===== src/rtl/acc_diff_decoder.sv =====
// Running-sum difference decoder feeding a 2-entry output FIFO.
// Optional per-word wrap flag on OutWrap when ACC_DIFF_WRAP_EN is defined.
module acc_diff_decoder #(
    parameter int WIDTH = 4
) (
    input  logic             Clock,
    input  logic             Reset,
    input  logic [WIDTH-1:0] InSum,
    input  logic             InValid,
    output logic             InReady,
    input  logic             Sync,
    output logic [WIDTH-1:0] OutData,
    output logic             OutValid,
    input  logic             OutReady,
`ifdef ACC_DIFF_WRAP_EN
    output logic             OutWrap,
`endif
    output logic [1:0]       Level
);

`ifdef ACC_DIFF_WRAP_EN
    localparam int EW = WIDTH + 1;
`else
    localparam int EW = WIDTH;
`endif

    typedef enum logic [1:0] {
        EMPTY = 2'd0,
        ONE   = 2'd1,
        FULL  = 2'd2
    } state_t;

    state_t           state;
    state_t           state_nxt;
    logic [WIDTH-1:0] prev;
    logic [WIDTH-1:0] base;
    logic [WIDTH-1:0] word;
    logic [EW-1:0]    entry;
    logic [EW-1:0]    mem0;
    logic [EW-1:0]    mem1;
    logic             push;
    logic             pop;

    assign push = InValid & InReady;
    assign pop  = OutValid & OutReady;
    assign base = Sync ? '0 : prev;
    assign word = InSum - base;

`ifdef ACC_DIFF_WRAP_EN
    assign entry   = {(!Sync && (InSum < prev)), word};
    assign OutWrap = mem0[WIDTH];
`else
    assign entry = word;
`endif
    assign OutData = mem0[WIDTH-1:0];

    always_ff @(posedge Clock or negedge Reset) begin
        if (!Reset) begin
            state <= EMPTY;
        end else begin
            state <= state_nxt;
        end
    end

    always_comb begin
        state_nxt = state;
        unique case (state)
            EMPTY: if (push) state_nxt = ONE;
            ONE: begin
                if (push && !pop) state_nxt = FULL;
                else if (!push && pop) state_nxt = EMPTY;
            end
            FULL: if (pop) state_nxt = ONE;
            default: state_nxt = EMPTY;
        endcase
    end

    // Handshake flags depend on registered state only.
    always_comb begin
        InReady  = (state != FULL);
        OutValid = (state != EMPTY);
        Level    = state;
    end

    always_ff @(posedge Clock or negedge Reset) begin
        if (!Reset) begin
            prev <= '0;
            mem0 <= '0;
            mem1 <= '0;
        end else begin
            if (push) begin
                prev <= InSum;
            end else if (Sync) begin
                prev <= '0;
            end
            // Head is mem0; a push lands in mem0 when it is free or leaving.
            if (push) begin
                if (state == EMPTY || pop) begin
                    mem0 <= entry;
                end else begin
                    mem1 <= entry;
                end
            end else if (pop && state == FULL) begin
                mem0 <= mem1;
            end
        end
    end

endmodule


===== config.mk =====
export PLATFORM = ihp-sg13g2
export DESIGN_NAME = acc_diff_decoder
export DESIGN_NICKNAME = d
export VERILOG_FILES = /design/src/rtl/acc_diff_decoder.sv
export SDC_FILE = /design/constraint.sdc
export NUM_CORES = 1
export LEC_CHECK = 0
export BUFFER_PORTS_ARGS = -buffer_cell sg13g2_buf_1
export CORE_AREA = 20 20 83 86
export DETAILED_ROUTE_END_ITERATION = 10
export DIE_AREA = 0 0 103 106
export PLACE_DENSITY_LB_ADDON = 0.3
export SYNTH_ARGS = -nofsm -noshare
export SYNTH_HDL_FRONTEND = slang
export SYNTH_SLANG_ARGS = --single-unit

===== constraint.sdc =====
create_clock -name Clock -period 1.8 [get_ports Clock]
set_clock_uncertainty 0.05 [all_clocks]
set_input_delay 0.18 -clock Clock [delete_from_list [all_inputs] [get_ports Clock]]
set_output_delay 0.18 -clock Clock [all_outputs]
set_load 0.01 [all_outputs]

# [Word-level counts from Yosys, hierarchy flattened]
# Index checks and enable logic that the tools add are counted.
[op_classes] reduce_logical=12 addsub=1 bitwise_logic=3 mux=10 n_eq_ne=7
[ops] operator="2-to-1 mux 4 bit" count=5
[ops] operator="2-to-1 mux 2 bit" count=4
[ops] operator="inequality test 2 bit (second input constant)" count=3
[ops] operator="one-hot mux 2 bit (3 select lines)" count=1
[ops] operator="AND reduction 2 bit" count=2
[ops] operator="nonzero test 2 bit" count=2
[ops] operator="subtractor 4 bit" count=1
[ops] operator="logical AND 1 bit" count=3
[ops] operator="inequality test 3 bit (second input constant)" count=1
[ops] operator="AND reduction 3 bit" count=1
[ops] operator="bitwise AND 1 bit" count=2
[ops] operator="== test 2 x 1 -> 1 bit (second input constant)" count=1
[ops] operator="== test 2 bit (second input constant)" count=1
[ops] operator="zero test 1 bit" count=2
[ops] operator="zero test 2 bit" count=1
[ops] operator="inequality test 2 x 1 -> 1 bit (second input constant)" count=1
[ops] operator="logical OR 1 bit" count=1
[ops] operator="inverter 1 bit" count=1
[totals] register_bits=14 input_bits=9 output_inout_bits=8

# [Longest topological paths before layout]
# Gate-level depths: netlist of run 1.
[depth] depth_word=7 mapped_depth=6 mapped_depth_nobuf=5

# [Worst setup path before layout of run 1]
# OpenSTA, ideal clock, no wires.
[synth_path] path_type="register -> register" from="register state[1] (netlist: Level[1])" to="register mem0[2] (netlist: OutData[2])" t_arrival_ns=0.887 setup_ns=0.125 t_required_ns=1.625 n_path_buf=1 stages_incl_launch_ff=7 setup_slack_ns=0.738 cell_sequence="dfrbpq_1 -> mux2_1 -> a22oi_1 -> buf_8 -> nor3_2 -> mux2_1 -> nor3_2"
[synth_between] elab_chain_cells=5 word_cells_on_any_way=12 cone_classes="eq/ne (3); mux (1); bitwise (2); reduce/logical (6)"
[synth_rtl] item="start, declared" line_no="33" rtl="state_t state;"
[synth_rtl] item="start signal, assigned" line_no="61" rtl="state <= state_nxt;"
[synth_rtl] item="nonzero test 2 bit" line_no="81" rtl="OutValid = (state != EMPTY);"
[synth_rtl] item="bitwise AND 1 bit" line_no="45" rtl="assign pop = OutValid & OutReady;"
[synth_rtl] item="logical OR 1 bit / logical AND 1 bit (equally long branches)" line_no="98, 103"
[synth_rtl] item="inequality test 2 x 1 -> 1 bit (no line) / nonzero test 2 bit (equally long branches)"
[synth_rtl] item="AND reduction 2 bit (no line)"
[synth_rtl] item="end signal, assigned" line_no="99" rtl="mem0 <= entry;"
[synth_rtl] item="end signal, assigned" line_no="104" rtl="mem0 <= mem1;"
[synth_rtl] item="end, declared" line_no="39" rtl="logic [EW-1:0] mem0;"
# Several ways; a longest one is shown, not always the timed one.
# A chain may end at the register's enable or synchronous reset.

# [Worst setup path in the final report of run 1]
# Same ends and word-level chain as after synthesis.

==> results of run 1 <==
-- synth_stat cells --
master           instances  area [um2]
sg13g2_a21o_1            1       12.70
sg13g2_a21oi_1           5       45.36
sg13g2_a221oi_1          1       14.52
sg13g2_a22oi_1           1       10.85
sg13g2_buf_1             1       7.258
sg13g2_buf_2             1       9.072
sg13g2_buf_8             2       47.17
sg13g2_dfrbpq_1         14       685.8
sg13g2_inv_1             6       32.66
sg13g2_mux2_1            8       145.2
sg13g2_nand2_1           9       65.32
sg13g2_nand2_2           1       10.89
sg13g2_nand2b_1          3       27.22
sg13g2_nand3_1           2       18.14
sg13g2_nand3b_1          2       25.40
sg13g2_nand4_1           1       10.89
sg13g2_nor2_1            6       43.55
sg13g2_nor2b_1           7       63.50
sg13g2_nor2b_2           1       12.70
sg13g2_nor3_1            7       63.50
sg13g2_nor3_2            2       32.66
sg13g2_nor4_1            1       10.89
sg13g2_o21ai_1          10       90.72
sg13g2_or2_1             1       9.072
sg13g2_or2_2             2       21.77
sg13g2_xnor2_1           4       58.06
-- cell usage in the layout, fill, tap and decap left out --
cell | synthesis | routed
sg13g2_nand2b_1 | 3 | 3
sg13g2_nor2b_2 | 1 | 1
sg13g2_dfrbpq_1 | 14 | 14
sg13g2_mux2_1 | 8 | 8
sg13g2_buf_2 | 1 | 3
sg13g2_nor4_1 | 1 | 1
sg13g2_or2_1 | 1 | 1
sg13g2_inv_1 | 6 | 6
sg13g2_nor2b_1 | 7 | 7
sg13g2_nor2_1 | 6 | 6
sg13g2_nand2_2 | 1 | 1
sg13g2_xnor2_1 | 4 | 4
sg13g2_buf_1 | 1 | 21
sg13g2_a221oi_1 | 1 | 1
sg13g2_a21o_1 | 1 | 1
sg13g2_nand3_1 | 2 | 2
sg13g2_nor3_2 | 2 | 2
sg13g2_a21oi_1 | 5 | 5
sg13g2_nand3b_1 | 2 | 2
sg13g2_nand2_1 | 9 | 9
sg13g2_o21ai_1 | 10 | 10
sg13g2_a22oi_1 | 1 | 1
sg13g2_nand4_1 | 1 | 1
sg13g2_nor3_1 | 7 | 7
sg13g2_or2_2 | 2 | 2
-- worst max-delay path by stage --
stage                             to      from  slack [ps]
after global routing      OutData[2]  Level[1]         380
final                     OutData[2]  Level[1]         500
after global placement    OutData[2]  Level[1]         540
after floorplan           OutData[2]  Level[1]         740
after detailed placement  OutData[2]  Level[1]         530
after CTS                 OutData[2]  Level[1]         500
-- routing by layer --
layer   vias to the layer above  wire [um]  global-route usage
Metal1                      389          -                   -
Metal2                      327       1345             0.09011
Metal3                        6       1276             0.06024
Metal4                        0         20                   0
Metal5                        -          0                   0
-- cells by family (layout without fill, tap and decap cells) --
logic type | Yosys count | in the layout | share of synthesized area
mux | 8 | 8 | 0.09217
flops | 14 | 14 | 0.4355
compound gates | 18 | 18 | 0.1106
simple gates | 45 | 45 | 0.2638
buf+inv | 10 | 30 | 0.06106
xor+xnor | 4 | 4 | 0.03687
-- power groups by stage --
stage                clock, W  combinational, W  sequential [W]
global placement            0          0.000161        0.000536
detailed placement          0          0.000163        0.000537
floorplan                   0          0.000115        0.000538
CTS                  0.000102          0.000164        0.000528
finish              0.0000978          0.000161        0.000527
global route         0.000113          0.000183        0.000533
-- through the flow --
step / worst slack, ps / hold slack [ps]
after floorplan: 737.8 / 182.8
after global placement: 543.1 / 225.4
after detailed placement: 534.4 / 226.8
after CTS: 501.9 / 117.0
after global routing: 382.8 / 123.0
final: 504.4 / 129.8
-- sequential cells by signal (all words and copies together), names as in the netlist --
register / count
Level: 2
prev: 4
OutData: 4
mem1: 4
-- critical path: stages (launching register included) --
cell and delay (ps):
sg13g2_dfrbpq_1 260, sg13g2_nand2b_1 250, sg13g2_nand2_2 120, sg13g2_buf_1 200
sg13g2_nor3_1 80, sg13g2_mux2_1 140, sg13g2_nor3_2 80
-- final cells by class --
type / instances / area share
multi-input cells: 75 / 0.4689
flip-flops and latches: 14 / 0.4056
repair buffers: 21 / 0.09013
inverters: 6 / 0.01931
clock buffers: 3 / 0.01609
==> impl_table.tex, run 1 <==
\begin{tabular}{lr}
\hline
Metric & Value \\
\hline
\multicolumn{2}{l}{\textbf{Power and ir drop}} \\
\quad Net switching fraction of the power & 0.2201 \\
\quad Power Total & 0.0007863 W \\
\quad Total power per unit cell area & 465.0 nW/um2 \\
\quad Worst vdd ir & 1.592 mV \\
\quad Switching power & 0.0001731 W \\
\quad Internal power consumption & 0.0006131 W \\
\quad Clock share of power & 0.124 \\
\quad Reported leakage power & 134.8 nW \\
\quad Sequential share of power & 0.671 \\
\quad Combinational share of power & 0.205 \\
\multicolumn{2}{l}{\textbf{Worst setup path}} \\
\quad Endpoint kind of the worst setup timing path & register \\
\quad Critical path required time & 1810 ps \\
\quad Worst setup path class & register to register \\
\quad Setup slack of the most critical reg-to-reg path & 500 ps \\
\quad Startpoint types & register \\
\quad Endpoint of the most critical register-to-register path & OutData[2] \\
\quad Launch point of the worst reg-to-reg path & Level[1] \\
\quad Count of cells along the worst register-to-register path & 6 \\
\quad Critical Path Fanout Max & 8 \\
\quad Data arrival, critical path & 1310 ps \\
\multicolumn{2}{l}{\textbf{Layout}} \\
\quad Layout fillers & 239 \\
\quad Area of combinational cells with multiple inputs & 792.9 um2 \\
\quad Number of inserted diodes & 0 \\
\quad Share of the core filled with cells in the final layout & 0.4481 \\
\quad Layout Cells excl Fill & 119 \\
\quad Final Instance Area & 1691 um2 \\
\quad Total area of sequential cells & 685.8 um2 \\
\quad Number of nets in the layout & 130 \\
\quad Layout overhead on the synthesized area & 7.373\% \\
\quad Fraction of final layout cells sized beyond drive strength 1 & 0.07563 \\
\multicolumn{2}{l}{\textbf{Global routing}} \\
\quad Global-route wire length before repair & 4356 um \\
\quad Pin count of the biggest net entering global routing & 9 \\
\quad Total global routing overflow & 0 \\
\quad Number of global-route vias before repair & 747 \\
\quad Overall track demand over capacity in global routing & 0.03651 \\
\quad Number of antenna violations at the first check in global routing & 0 \\
\multicolumn{2}{l}{\textbf{STA}} \\
\quad Finish-stage setup viols & 0 \\
\quad Max-fanout violation count & 0 \\
\quad Sum Neg Setup Slack & 0 ps \\
\quad Period Utilization, post-route & 0.7198 \\
\quad Unrepaired setup endpoints after global routing & no \\
\quad Tmin final & 1296 ps \\
\quad F\_max & 0.7719 GHz \\
\quad Remaining max-slew budget at the tightest pin & 0.9026 \\
\quad Transition time at the pin with the least slew margin & 244.3 ps \\
\quad Slew Limit Fails & 0 \\
\quad Final number of hold-violating endpoints & 0 \\
\multicolumn{2}{l}{\textbf{Logic synthesis}} \\
\quad Net count after synthesis & 108 \\
\quad Sequential share of the synthesized area & 0.4355 \\
\quad Number of synthesized register bits & 14 \\
\quad Yosys synthesis warning count & 1 \\
\quad Cells after Synth & 99 \\
\quad Avg Synthesized Cell Area & 15.91 um2 \\
\quad Post-synthesis instance area & 1575 um2 \\
\quad Number of distinct library cells after synthesis & 26 \\
\multicolumn{2}{l}{\textbf{Route}} \\
\quad Number of optimization iterations in the first detailed-route pass & 4 \\
\quad Vias & 722 \\
\quad DRC violation count after routing & 0 \\
\quad Final routed wire length divided by cell count & 22.20 um \\
\quad Post-route ant nets & 0 \\
\quad Post-detailed-routing wire length & 2642 um \\
\quad Vias/cell & 6.067 \\
\quad Initial DRC Count & 46 \\
\multicolumn{2}{l}{\textbf{Placed design}} \\
\quad Gpl congestion & 0.4805 \\
\quad \# port buffers & 16 \\
\quad Placed inst area & 1664 um2 \\
\quad Post-detailed-placement half-perimeter wirelength & 2087 um \\
\quad Number of cells after detailed placement & 116 \\
\multicolumn{2}{l}{\textbf{Clocking}} \\
\quad CTS Root Cell & sg13g2\_buf\_2 \\
\quad \# resized after CTS & 0 \\
\quad Longest Clk Path Bufs & 2 \\
\quad Buffer count from post-CTS setup fixing & 0 \\
\quad CTS Hold Buffers Added & 0 \\
\quad Clock latency of the later-clocked register in the worst-skew pair & 180 ps \\
\quad Number of levels the H-tree was split into & 1 \\
\quad TritonCTS clock tree & built \\
\quad Num CTS Buffers & 3 \\
\quad Number of clock sinks & 14 \\
\quad Worst-path clk slew & 80 ps \\
\multicolumn{2}{l}{\textbf{Floorplanning}} \\
\quad Die Y & 106 um \\
\quad Standard-cell row count & 16 \\
\quad Die outline area & 10,920 um2 \\
\quad Taps Inserted & 0 \\
\quad Core area & 3774 um2 \\
\quad \# IOs & 17 \\
\quad Initial core utilization & 0.4173 \\
\quad Floorplan die width & 103 um \\
\multicolumn{2}{l}{\textbf{Worst hold path}} \\
\quad Terminating pin of the worst hold path & Level[1] \\
\quad Hold WC Path Type & input port to register \\
\quad Start point of the worst min-delay path & OutReady \\
\quad Number of stages on the worst hold path & 2 \\
\multicolumn{2}{l}{\textbf{Run status}} \\
\quad Run status & finished, final reports clean \\
\multicolumn{2}{l}{\textbf{Run}} \\
\quad Number of max-cap violations & 0 \\
\hline
\end{tabular}
Note: power is estimated with default switching activity, not from simulation.
==> run 2: changes to the inputs <==
==> constraint.sdc (replaced) <==
create_clock -name Clock -period 1.2 [get_ports Clock]
set_clock_uncertainty 0.05 [all_clocks]
set_input_delay 0.12 -clock Clock [delete_from_list [all_inputs] [get_ports Clock]]
set_output_delay 0.12 -clock Clock [all_outputs]
set_load 0.01 [all_outputs]
==> impl_table.tex, run 2 (synthesis results as in run 1) <==
\begin{tabular}{lr}
\hline
Metric & Value \\
\hline
\multicolumn{2}{l}{\textbf{STA}} \\
\quad Transition time at the pin with the least slew margin & 194.7 ps (was 244.3 ps) \\
\quad Unrepaired setup endpoints after global routing & no (unchanged) \\
\quad F\_max & 0.9280 GHz (was 0.7719 GHz) \\
\quad Period Utilization, post-route & 0.8980 (was 0.7198) \\
\quad Sum Neg Setup Slack & 0 ps (unchanged) \\
\quad Final number of hold-violating endpoints & 0 (unchanged) \\
\quad Tmin final & 1078 ps (was 1296 ps) \\
\quad Slew Limit Fails & 0 (unchanged) \\
\quad Remaining max-slew budget at the tightest pin & 0.9224 (was 0.9026) \\
\quad Finish-stage setup viols & 0 (unchanged) \\
\quad Max-fanout violation count & 0 (unchanged) \\
\multicolumn{2}{l}{\textbf{Worst setup path}} \\
\quad Critical path required time & 1220 ps (was 1810 ps) \\
\quad Most repeated library cell on the critical path & sg13g2\_buf\_1 \\
\quad Startpoint types & register (unchanged) \\
\quad Worst setup path class & register to register (unchanged) \\
\quad Critical Path Fanout Max & 7 (was 8) \\
\quad Endpoint kind of the worst setup timing path & register (unchanged) \\
\quad Ordered list of cells on the worst path & buf\_1 > nand2b\_1 > nand2\_2 > buf\_1 > mux2\_1 (was nand2b\_1 > nand2\_2 > buf\_1 > nor3\_1 > mux2\_1 > nor3\_2) \\
\quad Slowest cell on the critical path & sg13g2\_dfrbpq\_1 (unchanged) \\
\quad Peak per-stage delay on the critical path & 210 ps (was 260 ps) \\
\quad Largest delay contributor family on the critical path & buffers and inverters (was simple AND/OR/NAND/NOR gates) \\
\quad Data arrival, critical path & 1090 ps (was 1310 ps) \\
\quad WP buf/inv & 2 (was 1) \\
\multicolumn{2}{l}{\textbf{Route}} \\
\quad Final routed wire length divided by cell count & 21.37 um (was 22.20 um) \\
\quad Post-detailed-routing wire length & 2692 um (was 2642 um) \\
\quad Post-route ant nets & 0 (unchanged) \\
\quad Vias/cell & 5.960 (was 6.067) \\
\quad Vias & 751 (was 722) \\
\quad Initial DRC Count & 15 (was 46) \\
\quad Number of optimization iterations in the first detailed-route pass & 4 (unchanged) \\
\quad DRC violation count after routing & 0 (unchanged) \\
\multicolumn{2}{l}{\textbf{Clocking}} \\
\quad Worst-path clk slew & 90 ps (was 80 ps) \\
\quad Number of clock sinks & 14 (unchanged) \\
\quad Clock latency of the later-clocked register in the worst-skew pair & 180 ps (about the same) \\
\quad Num CTS Buffers & 3 (unchanged) \\
\quad CTS Root Cell & sg13g2\_buf\_2 (unchanged) \\
\quad Longest Clk Path Bufs & 2 (unchanged) \\
\quad \# resized after CTS & 0 (unchanged) \\
\quad TritonCTS clock tree & built (unchanged) \\
\quad Number of levels the H-tree was split into & 1 (unchanged) \\
\multicolumn{2}{l}{\textbf{Floorplanning}} \\
\quad Standard-cell row count & 16 (unchanged) \\
\quad Floorplan die width & 103 um (unchanged) \\
\quad \# IOs & 17 (unchanged) \\
\quad Die Y & 106 um (unchanged) \\
\quad Initial core utilization & 0.4173 (unchanged) \\
\quad Taps Inserted & 0 (unchanged) \\
\quad Die outline area & 10,920 um2 (unchanged) \\
\quad Core area & 3774 um2 (unchanged) \\
\multicolumn{2}{l}{\textbf{Layout}} \\
\quad Most common cell after layout, fill and taps aside & sg13g2\_buf\_1 (unchanged) \\
\quad Layout overhead on the synthesized area & 10.71\% (was 7.373\%) \\
\quad Number of inserted diodes & 0 (unchanged) \\
\quad Commonest non-fill, non-tap cells in the layout & sg13g2\_buf\_1 (27), sg13g2\_dfrbpq\_1 (14), sg13g2\_o21ai\_1 (10), sg13g2\_nand2\_1 (9), sg13g2\_mux2\_1 (8) (was sg13g2\_buf\_1 (21), sg13g2\_dfrbpq\_1 (14), sg13g2\_o21ai\_1 (10), sg13g2\_nand2\_1 (9), sg13g2\_mux2\_1 (8)) \\
\quad Number of nets in the layout & 137 (was 130) \\
\quad Layout Cells excl Fill & 126 (was 119) \\
\quad Fraction of final layout cells sized beyond drive strength 1 & 0.07937 (was 0.07563) \\
\multicolumn{2}{l}{\textbf{Power and ir drop}} \\
\quad Worst vdd ir & 5.586 mV (was 1.592 mV) \\
\quad Reported leakage power & 131.3 nW (was 134.8 nW) \\
\quad Total power per unit cell area & 681.6 nW/um2 (was 465.0 nW/um2) \\
\multicolumn{2}{l}{\textbf{Placed design}} \\
\quad Number of cells after detailed placement & 121 (was 116) \\
\quad Gpl congestion & 0.4780 (was 0.4805) \\
\quad Post-detailed-placement half-perimeter wirelength & 2188 um (was 2087 um) \\
\quad \# port buffers & 16 (unchanged) \\
\multicolumn{2}{l}{\textbf{Run}} \\
\quad Number of max-cap violations & 0 (unchanged) \\
\multicolumn{2}{l}{\textbf{Global routing}} \\
\quad Total global routing overflow & 0 (unchanged) \\
\quad Pin count of the biggest net entering global routing & 8 (was 9) \\
\quad Overall track demand over capacity in global routing & 0.03738 (was 0.03651) \\
\quad Number of antenna violations at the first check in global routing & 0 (unchanged) \\
\quad Global-route wire length before repair & 4521 um (was 4356 um) \\
\quad Number of global-route vias before repair & 763 (was 747) \\
\multicolumn{2}{l}{\textbf{Worst hold path}} \\
\quad Hold WC Path Type & input port to register (unchanged) \\
\multicolumn{2}{l}{\textbf{Run status}} \\
\quad Run status & finished, final reports clean (unchanged) \\
\hline
\end{tabular}
==> run 2: worst paths after layout <==
check / depth (start not counted) / end / slack, ps / startpoint
max in group asynchronous: 2 / OutData[1] / 660 / Reset
hold reg to reg: 2 / mem1[0] / 240 / mem1[0]
setup reg to reg: 5 / prev[1] / 120 / Level[1]
min in group asynchronous: 1 / mem1[3] / 210 / Reset
hold / removal: 2 / Level[1] / 70 / OutReady
setup / recovery: 5 / prev[1] / 120 / Level[1]
==> run 2: layout make-up <==
| cell class | instances | area (um2) |
|---|---|---|
| fillers | 242 | 2030 |
| repair buffers | 28 | 205.0 |
| clock buffers | 3 | 27.22 |
| flip-flops and latches | 14 | 685.8 |
| inverters | 6 | 32.66 |
| multi-input cells | 75 | 792.9 |
==> run 2: repair_timing <==
item                                    in CTS  in global routing
hold buffers                                 0                  0
endpoints found under the hold margin        0                  0
endpoints found under the setup margin       0                  2
setup buffers                                0                  2
==> run 2: routing by layer <==
layer | vias up | GRT usage | wire [um]
Metal1 | 404 | - | -
Metal2 | 333 | 0.1007 | 1416
Metal3 | 14 | 0.05563 | 1227
Metal4 | 0 | 0 | 48
Metal5 | - | 0 | 0
==> run 2: power breakdown <==
| group | total [W] | switching, W | internal [W] |
|---|---|---|---|
| combinational | 0.000254 | 0.000130 | 0.000124 |
| clock | 0.000147 | 0.0000965 | 0.0000506 |
| sequential | 0.000787 | 0.0000342 | 0.000753 |
| total | 0.00119 | 0.000261 | 0.000927 |
==> run 2: through the flow <==
stage | hold slack, ps | worst slack (ps) | power, W | util | area [um2]
after global placement | 219.5 | 116.2 | 0.001051 | 0.4505 | 1700
after floorplan | 122.8 | 137.8 | 0.0009806 | - | 1575
after global routing | 83.95 | 26.23 | 0.001251 | 0.4620 | 1744
after CTS | 67.65 | 75.46 | 0.001194 | 0.4577 | 1727
final | 69.79 | 122.4 | 0.001188 | 0.4620 | 1744
after detailed placement | 225.6 | 91.43 | 0.001057 | 0.4505 | 1700
==> run 3: changes to the inputs <==
--- a/config.mk
+++ b/config.mk
@@ -9,7 +9,6 @@
 export CORE_AREA = 20 20 83 86
 export DETAILED_ROUTE_END_ITERATION = 10
 export DIE_AREA = 0 0 103 106
-export PLACE_DENSITY_LB_ADDON = 0.3
 export SYNTH_ARGS = -nofsm -noshare
 export SYNTH_HDL_FRONTEND = slang
 export SYNTH_SLANG_ARGS = --single-unit
==> constraint.sdc (replaced) <==
create_clock -name Clock -period 1.2 [get_ports Clock]
set_clock_uncertainty 0.05 [all_clocks]
set_input_delay 0.12 -clock Clock [delete_from_list [all_inputs] [get_ports Clock]]
set_output_delay 0.12 -clock Clock [all_outputs]
set_load 0.005 [all_outputs]
==> impl_table.tex, run 3 (synthesis results as in run 1) <==
\begin{tabular}{lr}
\hline
Metric & Value \\
\hline
\multicolumn{2}{l}{\textbf{STA}} \\
\quad F\_max & 0.9195 GHz (was 0.9280 GHz) \\
\quad Period Utilization, post-route & 0.9063 (was 0.8980) \\
\quad Transition time at the pin with the least slew margin & 202.9 ps (was 194.7 ps) \\
\quad Slew Limit Fails & 0 (unchanged) \\
\quad Worst hold slack across all endpoints & 80.61 ps (was 69.79 ps) \\
\quad Sum Neg Setup Slack & 0 ps (unchanged) \\
\quad Tmin final & 1088 ps (was 1078 ps) \\
\quad Final number of hold-violating endpoints & 0 (unchanged) \\
\quad Max-fanout violation count & 0 (unchanged) \\
\quad Finish-stage setup viols & 0 (unchanged) \\
\quad Unrepaired setup endpoints after global routing & no (unchanged) \\
\quad Remaining max-slew budget at the tightest pin & 0.9191 (was 0.9224) \\
\multicolumn{2}{l}{\textbf{Placed design}} \\
\quad Post-detailed-placement half-perimeter wirelength & 2174 um (was 2188 um) \\
\quad Placed inst area & 1687 um2 (was 1700 um2) \\
\quad Gpl congestion & 0.4962 (was 0.4780) \\
\quad \# port buffers & 16 (unchanged) \\
\multicolumn{2}{l}{\textbf{Clocking}} \\
\quad CTS Root Cell & sg13g2\_buf\_2 (unchanged) \\
\quad Number of levels the H-tree was split into & 1 (unchanged) \\
\quad Clock latency of the later-clocked register in the worst-skew pair & 180 ps (about the same) \\
\quad Num CTS Buffers & 3 (unchanged) \\
\quad Longest Clk Path Bufs & 2 (unchanged) \\
\quad TritonCTS clock tree & built (unchanged) \\
\quad Number of clock sinks & 14 (unchanged) \\
\quad Worst-path clk slew & 80 ps (was 90 ps) \\
\multicolumn{2}{l}{\textbf{Worst setup path}} \\
\quad Startpoint types & register (unchanged) \\
\quad Setup slack of the most critical reg-to-reg path & 110 ps (was 120 ps) \\
\quad Worst setup path class & register to register (unchanged) \\
\quad Endpoint kind of the worst setup timing path & register (unchanged) \\
\quad Critical Path Fanout Max & 7 (unchanged) \\
\quad Critical path required time & 1220 ps (about the same) \\
\quad Data arrival, critical path & 1110 ps (was 1090 ps) \\
\multicolumn{2}{l}{\textbf{Run}} \\
\quad Number of max-cap violations & 0 (unchanged) \\
\multicolumn{2}{l}{\textbf{Global routing}} \\
\quad Total global routing overflow & 0 (unchanged) \\
\quad Overall track demand over capacity in global routing & 0.03661 (was 0.03738) \\
\quad Pin count of the biggest net entering global routing & 9 (was 8) \\
\quad GR Metal3 Demand/Resource & 0.05530 (was 0.05563) \\
\quad Number of antenna violations at the first check in global routing & 0 (unchanged) \\
\quad Metal2 Use GR & 0.09747 (was 0.1007) \\
\quad Metal4 track utilization from global routing & 0 (unchanged) \\
\quad Number of global-route vias before repair & 767 (was 763) \\
\quad Gr busiest metal & Metal2 (unchanged) \\
\quad Global-route wire length before repair & 4420 um (was 4521 um) \\
\multicolumn{2}{l}{\textbf{Floorplanning}} \\
\quad Die outline area & 10,920 um2 (unchanged) \\
\quad Standard-cell row count & 16 (unchanged) \\
\quad \# IOs & 17 (unchanged) \\
\quad Die Y & 106 um (unchanged) \\
\quad Initial core utilization & 0.4173 (unchanged) \\
\quad Core area & 3774 um2 (unchanged) \\
\quad Taps Inserted & 0 (unchanged) \\
\quad Floorplan die width & 103 um (unchanged) \\
\multicolumn{2}{l}{\textbf{Route}} \\
\quad Initial DRC Count & 27 (was 15) \\
\quad Post-detailed-routing wire length & 2672 um (was 2692 um) \\
\quad Post-route ant nets & 0 (unchanged) \\
\quad Vias/cell & 6.024 (was 5.960) \\
\quad Vias & 741 (was 751) \\
\quad Final routed wire length divided by cell count & 21.72 um (was 21.37 um) \\
\quad DRC violation count after routing & 0 (unchanged) \\
\quad Number of optimization iterations in the first detailed-route pass & 4 (unchanged) \\
\multicolumn{2}{l}{\textbf{Layout}} \\
\quad Layout fillers & 237 (was 242) \\
\quad Commonest non-fill, non-tap cells in the layout & sg13g2\_buf\_1 (23), sg13g2\_dfrbpq\_1 (14), sg13g2\_o21ai\_1 (10), sg13g2\_nand2\_1 (9), sg13g2\_mux2\_1 (8) (was sg13g2\_buf\_1 (27), sg13g2\_dfrbpq\_1 (14), sg13g2\_o21ai\_1 (10), sg13g2\_nand2\_1 (9), sg13g2\_mux2\_1 (8)) \\
\quad Fraction of final layout cells sized beyond drive strength 1 & 0.08943 (was 0.07937) \\
\quad Number of inserted diodes & 0 (unchanged) \\
\quad Number of nets in the layout & 134 (was 137) \\
\quad Most common cell after layout, fill and taps aside & sg13g2\_buf\_1 (unchanged) \\
\quad Total area of sequential cells & 685.8 um2 (unchanged) \\
\quad Area of combinational cells with multiple inputs & 792.9 um2 (unchanged) \\
\quad Final Instance Area & 1724 um2 (was 1744 um2) \\
\quad Layout overhead on the synthesized area & 9.447\% (was 10.71\%) \\
\multicolumn{2}{l}{\textbf{Power and ir drop}} \\
\quad Reported leakage power & 133.8 nW (was 131.3 nW) \\
\quad Worst vdd ir & 2.366 mV (was 5.586 mV) \\
\quad Total power per unit cell area & 682.8 nW/um2 (was 681.6 nW/um2) \\
\multicolumn{2}{l}{\textbf{Worst hold path}} \\
\quad Hold WC Path Type & input port to register (unchanged) \\
\multicolumn{2}{l}{\textbf{Run status}} \\
\quad Run status & finished, final reports clean (unchanged) \\
\hline
\end{tabular}
==> run 3: repair_timing <==
action                                  4_1_cts  5_1_grt
hold buffers                                  0        0
setup buffers                                 0        1
resized for setup                             0        1
endpoints found under the setup margin        0        1
==> run 3: final timing paths <==
kind / from / cells past startpoint / endpoint
min in group asynchronous: Reset / 1 / prev[2]
worst max register to register: Level[1] / 5 / prev[3]
max in group asynchronous: Reset / 2 / Level[1]
worst min-delay path: OutReady / 2 / Level[1]
worst min register to register: OutData[3] / 2 / OutData[3]
worst max-delay path: Level[1] / 5 / prev[3]
==> run 3: area by class of cell <==
| cell class | instances | area share |
|---|---|---|
| clock buffers | 3 | 0.01579 |
| inverters | 6 | 0.01895 |
| multi-input cells | 75 | 0.4600 |
| flip-flops and latches | 14 | 0.3979 |
| repair buffers | 25 | 0.1074 |
==> run 3: stage by stage <==
step	power (W)	instances	setup WS, ps	utilization
global placement	0.001037	119	82.71	0.4471
detailed placement	0.001045	119	78.38	0.4471
global route	0.001237	123	37.07	0.4567
finish	0.001177	123	112.4	0.4567
floorplan	0.0009704	99	157.3	-
CTS	0.001186	122	64.82	0.4543
==> run 3: layer usage <==
metal / up-vias / wire [um]
Metal5: - / 0
Metal4: 0 / 41
Metal3: 15 / 1116
Metal2: 331 / 1514
Metal1: 395 / -
==> run 3: worst max-delay path: stages (launching register included) <==
cell and delay (ps):
sg13g2_dfrbpq_1 210, sg13g2_buf_1 110, sg13g2_nand2b_1 160, sg13g2_nand2_2 120
sg13g2_buf_1 160, sg13g2_mux2_1 190
==> run 3: power by group <==
part / switching (W) / total (W) / internal (W)
Sequential: 0.0000355 / 0.000789 / 0.000753
Clock: 0.0000967 / 0.000148 / 0.0000507
Combinational: 0.000120 / 0.000241 / 0.000120
Total: 0.000253 / 0.00118 / 0.000924
